[config.mk]
export PLATFORM = ihp-sg13g2
export DESIGN_NAME = latch_wr_sched
export DESIGN_NICKNAME = d
export VERILOG_FILES = /design/src/rtl/latch_sched_pkg.sv /design/src/rtl/latch_wr_sched_arbiter.sv /design/src/rtl/latch_wr_sched.sv
export SDC_FILE = /design/constraint.sdc
export NUM_CORES = 1
export LEC_CHECK = 0
export ABC_AREA = 1
export BUFFER_PORTS_ARGS = -buffer_cell sg13g2_buf_2
export CORE_MARGIN = 18
export CORE_UTILIZATION = 25
export CTS_CLUSTER_SIZE = 6
export DETAILED_ROUTE_END_ITERATION = 12
export SLEW_MARGIN = 10
export SYNTH_ARGS = -nofsm -noshare
export SYNTH_HDL_FRONTEND = slang
export SYNTH_HIERARCHICAL = 1
export SYNTH_SLANG_ARGS = --single-unit
[constraint.sdc]
create_clock -name clk -period 2.1 [get_ports clk]
set_input_delay 0.63 -clock clk [delete_from_list [all_inputs] [get_ports clk]]
set_output_delay 0.63 -clock clk [all_outputs]
set_load 0.02 [all_outputs]
[src/rtl/latch_sched_pkg.sv]
// Shared types and helpers for the latch write scheduler.
// Holds the FSM state encoding, the latch data width and the counter sizing function.
package latch_sched_pkg;

  typedef enum logic [1:0] {
    IDLE  = 2'd0,
    SETUP = 2'd1,
    OPEN  = 2'd2,
    HOLD  = 2'd3
  } state_e;

  localparam int LAT_DW = 8;

  // The counter only ever holds (phase length - 1), so size it for the longest phase minus one.
  function automatic int cnt_width(input int setup_cyc, input int pulse_cyc, input int hold_cyc);
    int m;
    m = setup_cyc;
    if (pulse_cyc > m) m = pulse_cyc;
    if (hold_cyc > m) m = hold_cyc;
    return (m > 1) ? $clog2(m) : 1;
  endfunction

endpackage

[src/rtl/latch_wr_sched_arbiter.sv]
// Combinational round-robin arbiter: picks the first requester at or after ptr_i, wrapping.
// The pointer register lives in the instantiating module.
module rr_arbiter #(
  parameter int N = 4,
  localparam int IW = (N > 1) ? $clog2(N) : 1
) (
  input  logic [N-1:0]  req_i,
  input  logic [IW-1:0] ptr_i,
  output logic [N-1:0]  gnt_o,
  output logic [IW-1:0] idx_o,
  output logic          valid_o
);

  logic [IW-1:0] cand;

  always_comb begin
    gnt_o   = '0;
    idx_o   = '0;
    valid_o = 1'b0;
    cand    = '0;
    for (int k = 0; k < N; k++) begin
      cand = IW'((int'(ptr_i) + k) % N);
      if (!valid_o && req_i[cand]) begin
        valid_o     = 1'b1;
        gnt_o[cand] = 1'b1;
        idx_o       = cand;
      end
    end
  end

endmodule

[src/rtl/latch_wr_sched.sv]
// Shares one latch data bus among N_REQ requesters: round-robin grant, then setup / enable pulse / hold,
// then a one-cycle ack (with err for out-of-range addresses). All outputs are registered.
module latch_wr_sched
  import latch_sched_pkg::*;
#(
  parameter int N_REQ     = 4,
  parameter int NUM_LAT   = 4,
  parameter int ADDR_W    = 2,
  parameter int SETUP_CYC = 1,
  parameter int PULSE_CYC = 2,
  parameter int HOLD_CYC  = 1
) (
  input  logic                     clk,
  input  logic                     rst,
  input  logic [N_REQ-1:0]         req,
  input  logic [N_REQ*LAT_DW-1:0]  req_data,
  input  logic [N_REQ*ADDR_W-1:0]  req_addr,
  output logic [N_REQ-1:0]         ack,
  output logic                     err,
  output logic [LAT_DW-1:0]        lat_d,
  output logic [NUM_LAT-1:0]       lat_en,
  output logic                     busy
);

  localparam int IW = $clog2(N_REQ);
  localparam int CW = cnt_width(SETUP_CYC, PULSE_CYC, HOLD_CYC);
  localparam logic [ADDR_W:0] NUM_LAT_X = (ADDR_W + 1)'(NUM_LAT);

  state_e              state_q, state_d;
  logic [CW-1:0]       cnt_q, cnt_d;
  logic [IW-1:0]       ptr_q, ptr_d;
  logic [LAT_DW-1:0]   data_q, data_d;
  logic [ADDR_W-1:0]   addr_q, addr_d;
  logic                bad_q, bad_d;
  logic [N_REQ-1:0]    gnt_q, gnt_d;
  logic [NUM_LAT-1:0]  lat_en_q, lat_en_d;
  logic [N_REQ-1:0]    ack_q, ack_d;
  logic                err_q, err_d;
  logic                busy_q, busy_d;

  logic [N_REQ-1:0]    elig;
  logic [N_REQ-1:0]    arb_gnt;
  logic [IW-1:0]       arb_idx;
  logic                arb_valid;
  logic [LAT_DW-1:0]   sel_data;
  logic [ADDR_W-1:0]   sel_addr;

  // The requester being acked this cycle is still holding req high; keep it out of the next grant.
  assign elig = req & ~ack_q;

  rr_arbiter #(.N(N_REQ)) u_arb (
    .req_i   (elig),
    .ptr_i   (ptr_q),
    .gnt_o   (arb_gnt),
    .idx_o   (arb_idx),
    .valid_o (arb_valid)
  );

  always_comb begin
    sel_data = '0;
    sel_addr = '0;
    for (int i = 0; i < N_REQ; i++) begin
      if (arb_gnt[i]) begin
        sel_data = req_data[i*LAT_DW +: LAT_DW];
        sel_addr = req_addr[i*ADDR_W +: ADDR_W];
      end
    end
  end

  always_comb begin
    state_d  = state_q;
    cnt_d    = cnt_q;
    ptr_d    = ptr_q;
    data_d   = data_q;
    addr_d   = addr_q;
    bad_d    = bad_q;
    gnt_d    = gnt_q;
    lat_en_d = '0;
    ack_d    = '0;
    err_d    = 1'b0;

    case (state_q)
      IDLE: begin
        if (arb_valid) begin
          state_d = SETUP;
          cnt_d   = CW'(SETUP_CYC - 1);
          data_d  = sel_data;
          addr_d  = sel_addr;
          bad_d   = ({1'b0, sel_addr} >= NUM_LAT_X);
          gnt_d   = arb_gnt;
          ptr_d   = (arb_idx == IW'(N_REQ - 1)) ? '0 : arb_idx + 1'b1;
        end
      end
      SETUP: begin
        if (cnt_q == '0) begin
          state_d = OPEN;
          cnt_d   = CW'(PULSE_CYC - 1);
        end else begin
          cnt_d = cnt_q - 1'b1;
        end
      end
      OPEN: begin
        if (cnt_q == '0) begin
          state_d = HOLD;
          cnt_d   = CW'(HOLD_CYC - 1);
        end else begin
          cnt_d = cnt_q - 1'b1;
        end
      end
      HOLD: begin
        if (cnt_q == '0) begin
          state_d = IDLE;
          ack_d   = gnt_q;
          err_d   = bad_q;
        end else begin
          cnt_d = cnt_q - 1'b1;
        end
      end
      default: state_d = IDLE;
    endcase

    // An out-of-range address drops the write entirely rather than decoding a partial enable.
    if (state_d == OPEN && !bad_d) begin
      for (int i = 0; i < NUM_LAT; i++) begin
        lat_en_d[i] = (addr_d == ADDR_W'(i));
      end
    end
  end

  assign busy_d = (state_d != IDLE);

  always_ff @(posedge clk) begin
    if (rst) begin
      state_q  <= IDLE;
      cnt_q    <= '0;
      ptr_q    <= '0;
      data_q   <= '0;
      addr_q   <= '0;
      bad_q    <= 1'b0;
      gnt_q    <= '0;
      lat_en_q <= '0;
      ack_q    <= '0;
      err_q    <= 1'b0;
      busy_q   <= 1'b0;
    end else begin
      state_q  <= state_d;
      cnt_q    <= cnt_d;
      ptr_q    <= ptr_d;
      data_q   <= data_d;
      addr_q   <= addr_d;
      bad_q    <= bad_d;
      gnt_q    <= gnt_d;
      lat_en_q <= lat_en_d;
      ack_q    <= ack_d;
      err_q    <= err_d;
      busy_q   <= busy_d;
    end
  end

  assign ack    = ack_q;
  assign err    = err_q;
  assign lat_d  = data_q;
  assign lat_en = lat_en_q;
  assign busy   = busy_q;

endmodule

==> results.md, run 1 <==
* Setup Fix Bufs, Post-CTS at 0
* GRT Total Usage at 4.62%
* Register bit total from synthesis at 30
* Pin count of the biggest net entering global routing at 9
* Critical Path AT at 2010 ps
* TritonRoute pass-1 iters at 4
* DP Wirelength at 7380 um
* Power density over the cells at 609 nW/um^2
* Crit path max fanout at 5
* Max Cap Violations at 0
* Chip width at between 150 and 200 um
* CTS tree: built
* Routed wire length at 8730 um
* Std cell rows at 32
* Max Root-Sink Buffers at 2
* Final clock skew at 4.23 ps
* Actual slew at the worst max-slew pin at 208 ps
* GRT Residual Overflow at 0
* CP Launch Type: primary input
* Final #Nets at 464
* Initial antenna violation count at 0
* Tapcell Cnt at 0
* Yosys top cell area share at 38.1%
* WHS at approximately 280 ps
* Die area at 25600 um^2
* Crit end category: flop
* Fmax at 0.520 GHz
* Max-slew violations at 0
* Total CTS buffers at 9
* Antenna viol nets, final at 0
* Deepest level of the CTS H-tree at 3
* Post-synthesis cell area at 3850 um^2
* Clock latency on the worst-skew pair at around 210 ps
* Initial Util at 25.7%
* Setup violators final at 0
* Die height at 160 um
* Outcome: finished clean
* Crit share post-route at 91.5%
* Power Total at roughly 0.003 W
* # hold bufs at CTS at 0
* Util after Layout at 32.4%
* Leak at 642 nW
* Max-fanout violation count at 0
* Wirelength per Cell at 20.9 um
* GPL Wtd Cong at 0.596
* Hold crit path type: reg -> reg
* Fill cells at 1073
* RSZ-0062 raised after global routing: no
* Area delta synth->final at 25.9%
* CTS Sinks at 30
* Root buf cell: buf_4
* Largest cells by area after synthesis: dfrbpq_1 (38%), nand2_1 (14%), a21oi_1 (7.3%)
* First-pass GRT wire length at about 14000 um
* Number of unique standard cell types used by synthesis at 26
* DR vias/cell at 5.04
* Hold violation count in the final report at 0
* DRC viols at 0
* Synthesis warning total at 4
* Max-slew headroom at 91.7%
* Yosys top cell by area: dfrbpq_1
* Share of cells above drive strength 1 at approximately 28%
* DRT iter0 DRCs at 57
* Worst-path clk slew at 40 ps
* Peak VDD IR at 0.0225 V
* Number of buffers added on ports at 63
* Final Instance Count excl. Fillers at between 400 and 500
* Resized cells post-CTS at 0
* Via count at between 2000 and 2500
* Ports at 64
* Placed Instances at 407
* Cells after Synth at ~300
* Vias in the first global route at 2248
* # diodes at 0
* Worst Path Required at 2190 ps
* Crit Path Category: in -> reg
* CORE AREA at about 15000 um^2
* Avg Cell Area, Syn at approximately 13 um^2
* Period minus WS final at 1920 ps
* Register area share after synthesis at 38.1%
## per-stage QoR
stage,instance area (um^2),TNS [ps],worst slack (ps)
3_5_place_dp,4680,-756,-110
2_1_floorplan,4060,0,72.1
6_report,4850,0,179
4_1_cts,4820,0,105
3_3_place_gp,4680,-136,-45.4
5_1_grt,4850,0,4.11
## cells in the mapped netlist
library cell,number
inv_1,18
nor2_1,20
buf_1,3
a21oi_2,3
tiehi,1
inv_4,2
nor3_1,3
inv_8,1
nand4_1,3
nor2_2,5
nand2_2,16
nand2b_1,13
nor2b_1,10
buf_2,2
nor2b_2,2
o21ai_1,15
xor2_1,1
a21oi_1,31
buf_16,2
dfrbpq_1,30
buf_8,5
nand2_1,73
xnor2_1,3
nand3_1,27
inv_2,2
buf_4,1
## final cells by class
| type | count | area [um^2] | area share, % |
|---|---|---|---|
| clock inverter | 2 | 10.9 | 0.224 |
| timing repair buffer | 99 | 884 | 18.2 |
| clock buffer | 9 | 131 | 2.69 |
| tie | 30 | 218 | 4.49 |
| sequential | 30 | 1470 | 30.3 |
| inverter | 23 | 154 | 3.18 |
| multi-input combinational | 225 | 1980 | 40.9 |
## flip-flops by register name, summed over array words and instances (netlist names)
| name | count |
|---|---|
| cnt_q | 1 |
| lat_d | 8 |
| busy | 1 |
| gnt_q | 4 |
| err | 1 |
| lat_en | 4 |
| ack | 4 |
| bad_q | 1 |
| ptr_q | 2 |
| addr_q | 2 |
| state_q | 2 |
## worst max-delay path, stage by stage
cell      delay (ps)
buf_2             60
nor2b_2           80
buf_2             80
nand2_2           40
nand2_2           70
nand2_2           50
nand2_2          100
nor2_2           120
nand3_1          110
nand3_1           70
buf_2            120
inv_2             40
nor2_2            50
nand2_1           50
nand2_1           40
nand2b_1          90
a21oi_1          110
nor2b_1          110
## report_power, final
part           internal (W)  total (W)  switching, W
sequential         0.000984    0.00105     0.0000655
clock              0.000159   0.000291      0.000131
combinational      0.000672    0.00161      0.000940
## logic make-up after synthesis
group                     after synthesis  share of synthesized area (%)
AOI/OAI and AO/OA                      49                           12.0
xor gates and xnor gates                4                           1.51
buffers and inverters                  36                           10.8
DFF                                    30                           38.1
other                                   1                          0.188
and+or+nand+nor                       172                           37.4
## metal layers
| layer | routed length, um | track usage, % |
|---|---|---|
| Metal5 | 4 | 0 |
| Metal4 | 128 | 0.0710 |
| Metal3 | 4330 | 8.59 |
| Metal2 | 4270 | 9.93 |
## cell usage in the layout (no fill, tap or decap), drive strengths merged
cell type  instances
a21oi             34
buf              108
dfrbpq            30
inv               25
nand2             89
nand2b            13
nand3             27
nand4              3
nor2              25
nor2b             12
nor3               3
o21ai             15
tiehi             30
xnor2              3
xor2               1
## path summary, 6_finish.rpt
path / start / endpoint / slack [ps] / cells past startpoint
max: req[3] / lat_en[2] / 180 / 18
max reg2reg: ptr_q[0] / lat_en[2] / 300 / 15
min reg2reg: gnt_q[1] / ack[1] / 280 / 2
min: gnt_q[1] / ack[1] / 280 / 2
Note: power is estimated with default switching activity, not from simulation.
==> run 2: changes to the inputs <==
--- a/config.mk
+++ b/config.mk
@@ -11,6 +11,7 @@
 export CORE_UTILIZATION = 25
 export CTS_CLUSTER_SIZE = 6
 export DETAILED_ROUTE_END_ITERATION = 12
+export PLACE_DENSITY_LB_ADDON = 0.1
 export SLEW_MARGIN = 10
 export SYNTH_ARGS = -nofsm -noshare
 export SYNTH_HDL_FRONTEND = slang
==> run 2 against run 1 <==
Global-route usage increased by 0.44 points; combinational power increased by 9.9%; first-iteration DRC count increased by 30%; maximum frequency increased by 0.39%; cell count increased by 5.0%; sequential power about the same; clock skew decreased by 1.7 ps; power increased by 5.4%.
==> results.md, run 2 (synthesis gave the netlist of run 1 again) <==
* DR vias/cell at 4.86 (was 5.04)
* Outcome: finished clean (unchanged)
* Metal3 WL at 4560 um (was 4330 um)
* Antenna viol nets, final at 0 (unchanged)
* Hold violation count in the final report at 0 (unchanged)
* Via count at 2134 (was 2108)
* Chip width at 160 um (unchanged)
* Largest register FFs at 8 (unchanged)
* Final #Nets at 485 (was 464)
* Design Area, Final at 5010 um^2 (was 4850 um^2)
* Initial Util at 25.7% (unchanged)
* # diodes at 0 (unchanged)
* Crit end category: flop (unchanged)
* First-pass GRT wire length at 14500 um (was 13500 um)
* Wirelength per Cell at 21.0 um (was 20.9 um)
* GPL Wtd Cong at 0.548 (was 0.596)
* Number of buffers added on ports at 63 (unchanged)
* Total negative slack at 0 ps (unchanged)
* Peak VDD IR at 0.0152 V (was 0.0225 V)
* # hold bufs at CTS at 0 (unchanged)
* Deepest level of the CTS H-tree at 3 (unchanged)
* Critical Path AT at 2010 ps (about the same)
* Max-slew violations at 0 (unchanged)
* Ports at 64 (unchanged)
* TritonRoute pass-1 iters at 4 (unchanged)
* Die area at 25600 um^2 (unchanged)
* Worst Hold Path Cells at 2 (unchanged)
* DP Wirelength at 7830 um (was 7380 um)
* Total CTS buffers at 9 (unchanged)
* Pin count of the biggest net entering global routing at 9 (unchanged)
* CP Launch Type: primary input (unchanged)
* Crit Path Category: in -> reg (unchanged)
* WHS at 276 ps (was 277 ps)
* Period minus WS final at 1910 ps (was 1920 ps)
* DRT iter0 DRCs at 74 (was 57)
* CTS Sinks at 30 (unchanged)
* Commonest non-fill, non-tap cells in the layout: nand2_1 (73), buf_2 (72), buf_1 (42), a21oi_1 (31) (was nand2_1 (73), buf_2 (69), a21oi_1 (30), dfrbpq_1 (30), tiehi (30))
* Max Root-Sink Buffers at 2 (unchanged)
* Max Cap Violations at 0 (unchanged)
* Crit share post-route at 91.1% (was 91.5%)
* Worst-path clk slew at 40 ps (about the same)
* Setup violators final at 0 (unchanged)
* DP Area at 4860 um^2 (was 4680 um^2)
* Fmax at 0.523 GHz (was 0.520 GHz)
* Hold crit path type: reg -> reg (unchanged)
* RSZ-0062 raised after global routing: no (unchanged)
* Routed wire length at 9220 um (was 8730 um)
* Most common cell after layout, fill and taps aside: nand2_1 (unchanged)
* Tapcell Cnt at 0 (unchanged)
* Vias in the first global route at 2327 (was 2248)
* DR WL Metal4 at 98 um (was 128 um)
* Actual slew at the worst max-slew pin at 180 ps (was 208 ps)
* Area delta synth->final at 30.1% (was 25.9%)
* Root buf cell: buf_4 (unchanged)
* CTS tree: built (unchanged)
* Max-slew headroom at 92.8% (was 91.7%)
* Wl on Metal2 at 4570 um (was 4270 um)
* DRC viols at 0 (unchanged)
* Leak at 634 nW (was 642 nW)
* Worst Path Required at 2190 ps (about the same)
* Share of cells above drive strength 1 at 27.3% (was 28.5%)
* Std cell rows at 32 (unchanged)
* Die height at 160 um (unchanged)
* Final clock skew at 2.53 ps (was 4.23 ps)
* Power density over the cells at 621 nW/um^2 (was 609 nW/um^2)
* Max-fanout violation count at 0 (unchanged)
* GRT Total Usage at 5.06% (was 4.62%)
* Crit path max fanout at 6 (was 5)
* Clock latency on the worst-skew pair at 220 ps (was 210 ps)
* Register-to-Register Path Depth at 18 (was 15)
* Initial antenna violation count at 0 (unchanged)
* GRT Residual Overflow at 0 (unchanged)
* CORE AREA at 15000 um^2 (unchanged)
## run 2: repair_timing
| action | 4_1_cts | 5_1_grt |
|---|---|---|
| hold endpoints to repair | 0 | 0 |
| setup endpoints to repair | 0 | 6 |
| gates resized for setup | 0 | 2 |
| setup buffers | 0 | 1 |
## run 2: path summary, 6_finish.rpt
path | from | end | slack [ps]
min | gnt_q[2] | ack[2] | 280
min reg2reg | gnt_q[2] | ack[2] | 280
max | req[1] | lat_d[6] | 190
max reg2reg | ptr_q[0] | lat_d[6] | 340
## run 2: power by group
part / internal (W) / total [W] / switching (W)
Clock: 0.000159 / 0.000299 / 0.000139
Combinational: 0.000777 / 0.00177 / 0.000994
Sequential: 0.000984 / 0.00104 / 0.0000583
## run 2: final cells by class
cell class | count | area, um^2
Sequential cell | 30 | 1470
Clock buffer | 9 | 131
Tie cell | 30 | 218
Fill cell | 1067 | 9970
Timing Repair Buffer | 120 | 1060
Inverter | 23 | 152
Multi-Input combinational cell | 225 | 1970
Clock inverter | 2 | 10.9
## run 2: metal layers
layer	vias to the layer above	GRT usage, %	share of wire (%)
Metal5	-	0	0
Metal4	0	0	1.1
Metal3	15	9.15	49
Metal1	1226	-	-
Metal2	893	11.3	50
## run 2: stage by stage
| stage | cells | util (%) | total power, W | worst slack, ps |
|---|---|---|---|---|
| after floorplan | 321 | - | 0.00233 | 72.1 |
| after global placement | 427 | 32.4 | 0.00284 | -80.2 |
| after detailed placement | 427 | 32.4 | 0.00283 | -76.3 |
| after CTS | 438 | 33.4 | 0.00315 | 141 |
| after global routing | 439 | 33.5 | 0.00341 | 10.9 |
| final | 439 | 33.5 | 0.00311 | 186 |
## run 2: worst max-delay path, stage by stage
cell and delay [ps]:
buf_2 50, nor2b_1 110, inv_1 60, buf_1 90
nand2_1 40, nand2_1 70, nand2_1 60, nand2_2 90
nand2_2 60, nand2_2 50, nand2_1 40, nand3_1 110
buf_1 100, buf_1 120, nand3_1 60, nand2_1 60
nand2_1 50, nand2_1 50, nand2b_1 50, a21oi_1 50
==> run 3: changes to the inputs <==
--- a/config.mk
+++ b/config.mk
@@ -12,7 +12,7 @@
 export CTS_CLUSTER_SIZE = 6
 export DETAILED_ROUTE_END_ITERATION = 12
 export PLACE_DENSITY_LB_ADDON = 0.1
-export SLEW_MARGIN = 10
+export SLEW_MARGIN = 0
 export SYNTH_ARGS = -nofsm -noshare
 export SYNTH_HDL_FRONTEND = slang
 export SYNTH_HIERARCHICAL = 1
==> constraint.sdc (replaced) <==
create_clock -name clk -period 1.95 [get_ports clk]
set_input_delay 0.585 -clock clk [delete_from_list [all_inputs] [get_ports clk]]
set_output_delay 0.585 -clock clk [all_outputs]
set_load 0.02 [all_outputs]
==> run 3 against run 2 <==
Combinational power increased by 15%; core utilization grew 0.76 points; critical path depth rose by 1; highest routed layer unchanged; non-clock buffer count is 3 higher; clock power increased by 9.4%; clock skew grew 6.7 ps; power is 12% higher; largest cell class unchanged; critical path type unchanged; design area grew 2.3%.
==> results.md, run 3 (synthesis gave the netlist of run 1 again) <==
* Outcome: finished clean (unchanged)
* Fmax at between 0.5 and 0.6 GHz
* Clock latency on the worst-skew pair at 230 ps (was 220 ps)
* Die height at 160 um (unchanged)
* Max-slew violations at 0 (unchanged)
* Power Total at 0.00349 W (was 0.00311 W)
* Sw power at 0.00134 W (was 0.00119 W)
* R2r startpoint: ptr_q[0] (unchanged)
* Most common cell after layout, fill and taps aside: buf_2 (was nand2_1)
* Worst path max stage delay at 110 ps (was 120 ps)
* Crit end category: flop (unchanged)
* RR Endpoint: lat_en[0] (was lat_d[6])
* Number of buffers added on ports at 63 (unchanged)
* # diodes at 0 (unchanged)
* Root buf cell: buf_4 (unchanged)
* Final clock skew at 9.26 ps (was 2.53 ps)
* Period minus WS final at 1850 ps
* Crit share post-route at 95.1%
* Placed Instances at 424 (was 427)
* WHS at 281 ps (was 276 ps)
* Critical path's slowest cell: nand2b_1 (was buf_1)
* P_int at 0.00215 W (was 0.00192 W)
* Commonest non-fill, non-tap cells in the layout: buf_2 (72), nand2_1 (70), buf_1 (43) (was nand2_1 (73), buf_2 (72), buf_1 (42), a21oi_1 (31))
* Design Area, Final at 5130 um^2 (was 5010 um^2)
* Largest register FFs at 8 (unchanged)
* Worst-path clk slew at 40 ps (about the same)
* Final #Nets at 488 (was 485)
* Std cell rows at 32 (unchanged)
* Leak at 629 nW (was 634 nW)
* DRC viols at 0 (unchanged)
* Vias in the first global route at 2363 (was 2327)
* Max-slew headroom at 91.5% (was 92.8%)
* CP Launch Type: primary input (unchanged)
* Max Root-Sink Buffers at 2 (unchanged)
* Total CTS buffers at 9 (unchanged)
* Pin count of the biggest net entering global routing at 9 (unchanged)
* Crit-path leading delay family: simple AND/OR/NAND/NOR gates (unchanged)
* CTS tree: built (unchanged)
* Flop pwr share at 32.4% (was 33.5%)
* Worst Hold End: ack[0] (was ack[2])
* CTS Sinks at 30 (unchanged)
* Critical Path AT at 1960 ps (was 2010 ps)
* Hold crit path type: reg -> reg (unchanged)
* Routed wire length at 9640 um (was 9220 um)
* DP Wirelength at 8060 um (was 7830 um)
* Reg2reg setup slack at 200 ps (was 340 ps)
* Worst path bufs/invs at 5 (unchanged)
* Worst Hold Path Cells at 2 (unchanged)
* Register-to-Register Path Depth at 19 (was 18)
* Max Cap Violations at 0 (unchanged)
* Area delta synth->final at 33.1% (was 30.1%)
* Worst Path Required at 2060 ps (was 2190 ps)
* Max-fanout violation count at 0 (unchanged)
* CORE AREA at 15000 um^2 (unchanged)
* Die area at 25600 um^2 (unchanged)
* DRT iter0 DRCs at 67 (was 74)
* Crit path max fanout at 3 (was 6)
* Wirelength per Cell at 21.8 um (was 21.0 um)
* TritonRoute pass-1 iters at 4 (unchanged)
* Most used cell, CP: nand2_1 (unchanged)
* GRT Total Usage at 5.26% (was 5.06%)
* Share of cells above drive strength 1 at 29.9% (was 27.3%)
* First-pass GRT wire length at 14900 um (was 14500 um)
* DP Area at 4880 um^2 (was 4860 um^2)
* Deepest level of the CTS H-tree at 3 (unchanged)
* Setup violators final at 0 (unchanged)
* Comb pwr share at 58.3% (was 56.9%)
* Initial Util at 25.7% (unchanged)
* Peak VDD IR at 0.00738 V (was 0.0152 V)
* Chip width at 160 um (unchanged)
* Power density over the cells at 682 nW/um^2 (was 621 nW/um^2)
* Ports at 64 (unchanged)
* Hold path startpoint: gnt_q[0] (was gnt_q[2])
* Hold violation count in the final report at 0 (unchanged)
* DR vias/cell at 4.93 (was 4.86)
* Crit Path Category: in -> reg (unchanged)
* Critical Path, Cell by Cell: buf_2 > nor2b_2 > inv_2 > nand2_1 > nand2_2 > buf_1 > nand2_2 > nor2_2 > nand2_2 > nand2_2 > nand2_1 > nand3_1 > buf_8 > inv_2 > nor2_2 > nand2_1 > nand2_1 > nand2b_1 > nand2_1 > nand2b_1 > nor2b_1 (was buf_2 > nor2b_1 > inv_1 > buf_1 > nand2_1 > nand2_1 > nand2_1 > nand2_2 > nand2_2 > nand2_2 > nand2_1 > nand3_1 > buf_1 > buf_1 > nand3_1 > nand2_1 > nand2_1 > nand2_1 > nand2b_1 > a21oi_1)
* Actual slew at the worst max-slew pin at 212 ps (was 180 ps)
* Via count at 2181 (was 2134)
* GRT Residual Overflow at 0 (unchanged)
* Final Instance Count excl. Fillers at 442 (was 439)
* Clock share of power at 9.3% (was 9.6%)
* Initial antenna violation count at 0 (unchanged)
* Antenna viol nets, final at 0 (unchanged)
* Sw frac at 38.4% (was 38.3%)
* # hold bufs at CTS at 0 (unchanged)
* GPL Wtd Cong at 0.546 (was 0.548)
* Tapcell Cnt at 0 (unchanged)
[run 3: changes by cell type in the layout (fill, tap and decap cells not counted), sizes merged]
| cell | before | now |
|---|---|---|
| buf | 129 | 132 |
[run 3: metrics by stage]
step / util, % / TNS (ps) / setup WS (ps)
CTS: 33.5 / 0 / 72.0
global route: 34.2 / -1.24 / -1.24
floorplan: - / 0 / 4.26
finish: 34.2 / 0 / 95.3
global placement: 32.6 / -1660 / -145
detailed placement: 32.6 / -1960 / -161
[run 3: worst register-to-register path: cells and delay by family, from the launching register on]
family / cells / stage delay (ps)
flops: 1 / 310
buf+inv: 4 / 350
simple gates: 15 / 990
[run 3: worst max path at each step]
stage | startpoint | to | slack, ps | cells past startpoint
2_1_floorplan | req[3] | lat_en[1] | 4 | 17
3_3_place_gp | req[3] | lat_en[0] | -150 | 21
3_5_place_dp | req[0] | lat_en[0] | -160 | 19
4_1_cts | req[0] | lat_en[0] | 70 | 19
5_1_grt | req[3] | lat_en[0] | -1 | 17
6_report | req[0] | lat_en[0] | 100 | 21
[run 3: final cells by class]
class | instances | area, um^2
fill | 1061 | 9850
multi-input combinational | 225 | 2000
sequential | 30 | 1470
timing repair buffer | 123 | 1140
tie | 30 | 218
inverter | 23 | 158
clock buffer | 9 | 131
clock inverter | 2 | 10.9
[run 3: layer usage]
| metal | up-vias | GRT usage, % | routed length, um |
|---|---|---|---|
| Metal5 | - | 0 | 0 |
| Metal1 | 1231 | - | - |
| Metal4 | 0 | 0 | 15 |
| Metal2 | 944 | 11.9 | 4850 |
| Metal3 | 6 | 9.42 | 4770 |
[run 3: repair_timing]
action / 4_1_cts / 5_1_grt
endpoints found under the hold margin: 0 / 0
setup endpoints to repair: 0 / 12
gates resized for setup: 0 / 10
setup buffers: 0 / 7
[run 3: power by group through the flow]
stage / clock network [W] / registers [W] / logic (W)
finish: 0.000327 / 0.00113 / 0.00204
global route: 0.000370 / 0.00115 / 0.00228
CTS: 0.000339 / 0.00113 / 0.00195
detailed placement: 0 / 0.00114 / 0.00194
global placement: 0 / 0.00114 / 0.00193
floorplan: 0 / 0.00115 / 0.00136
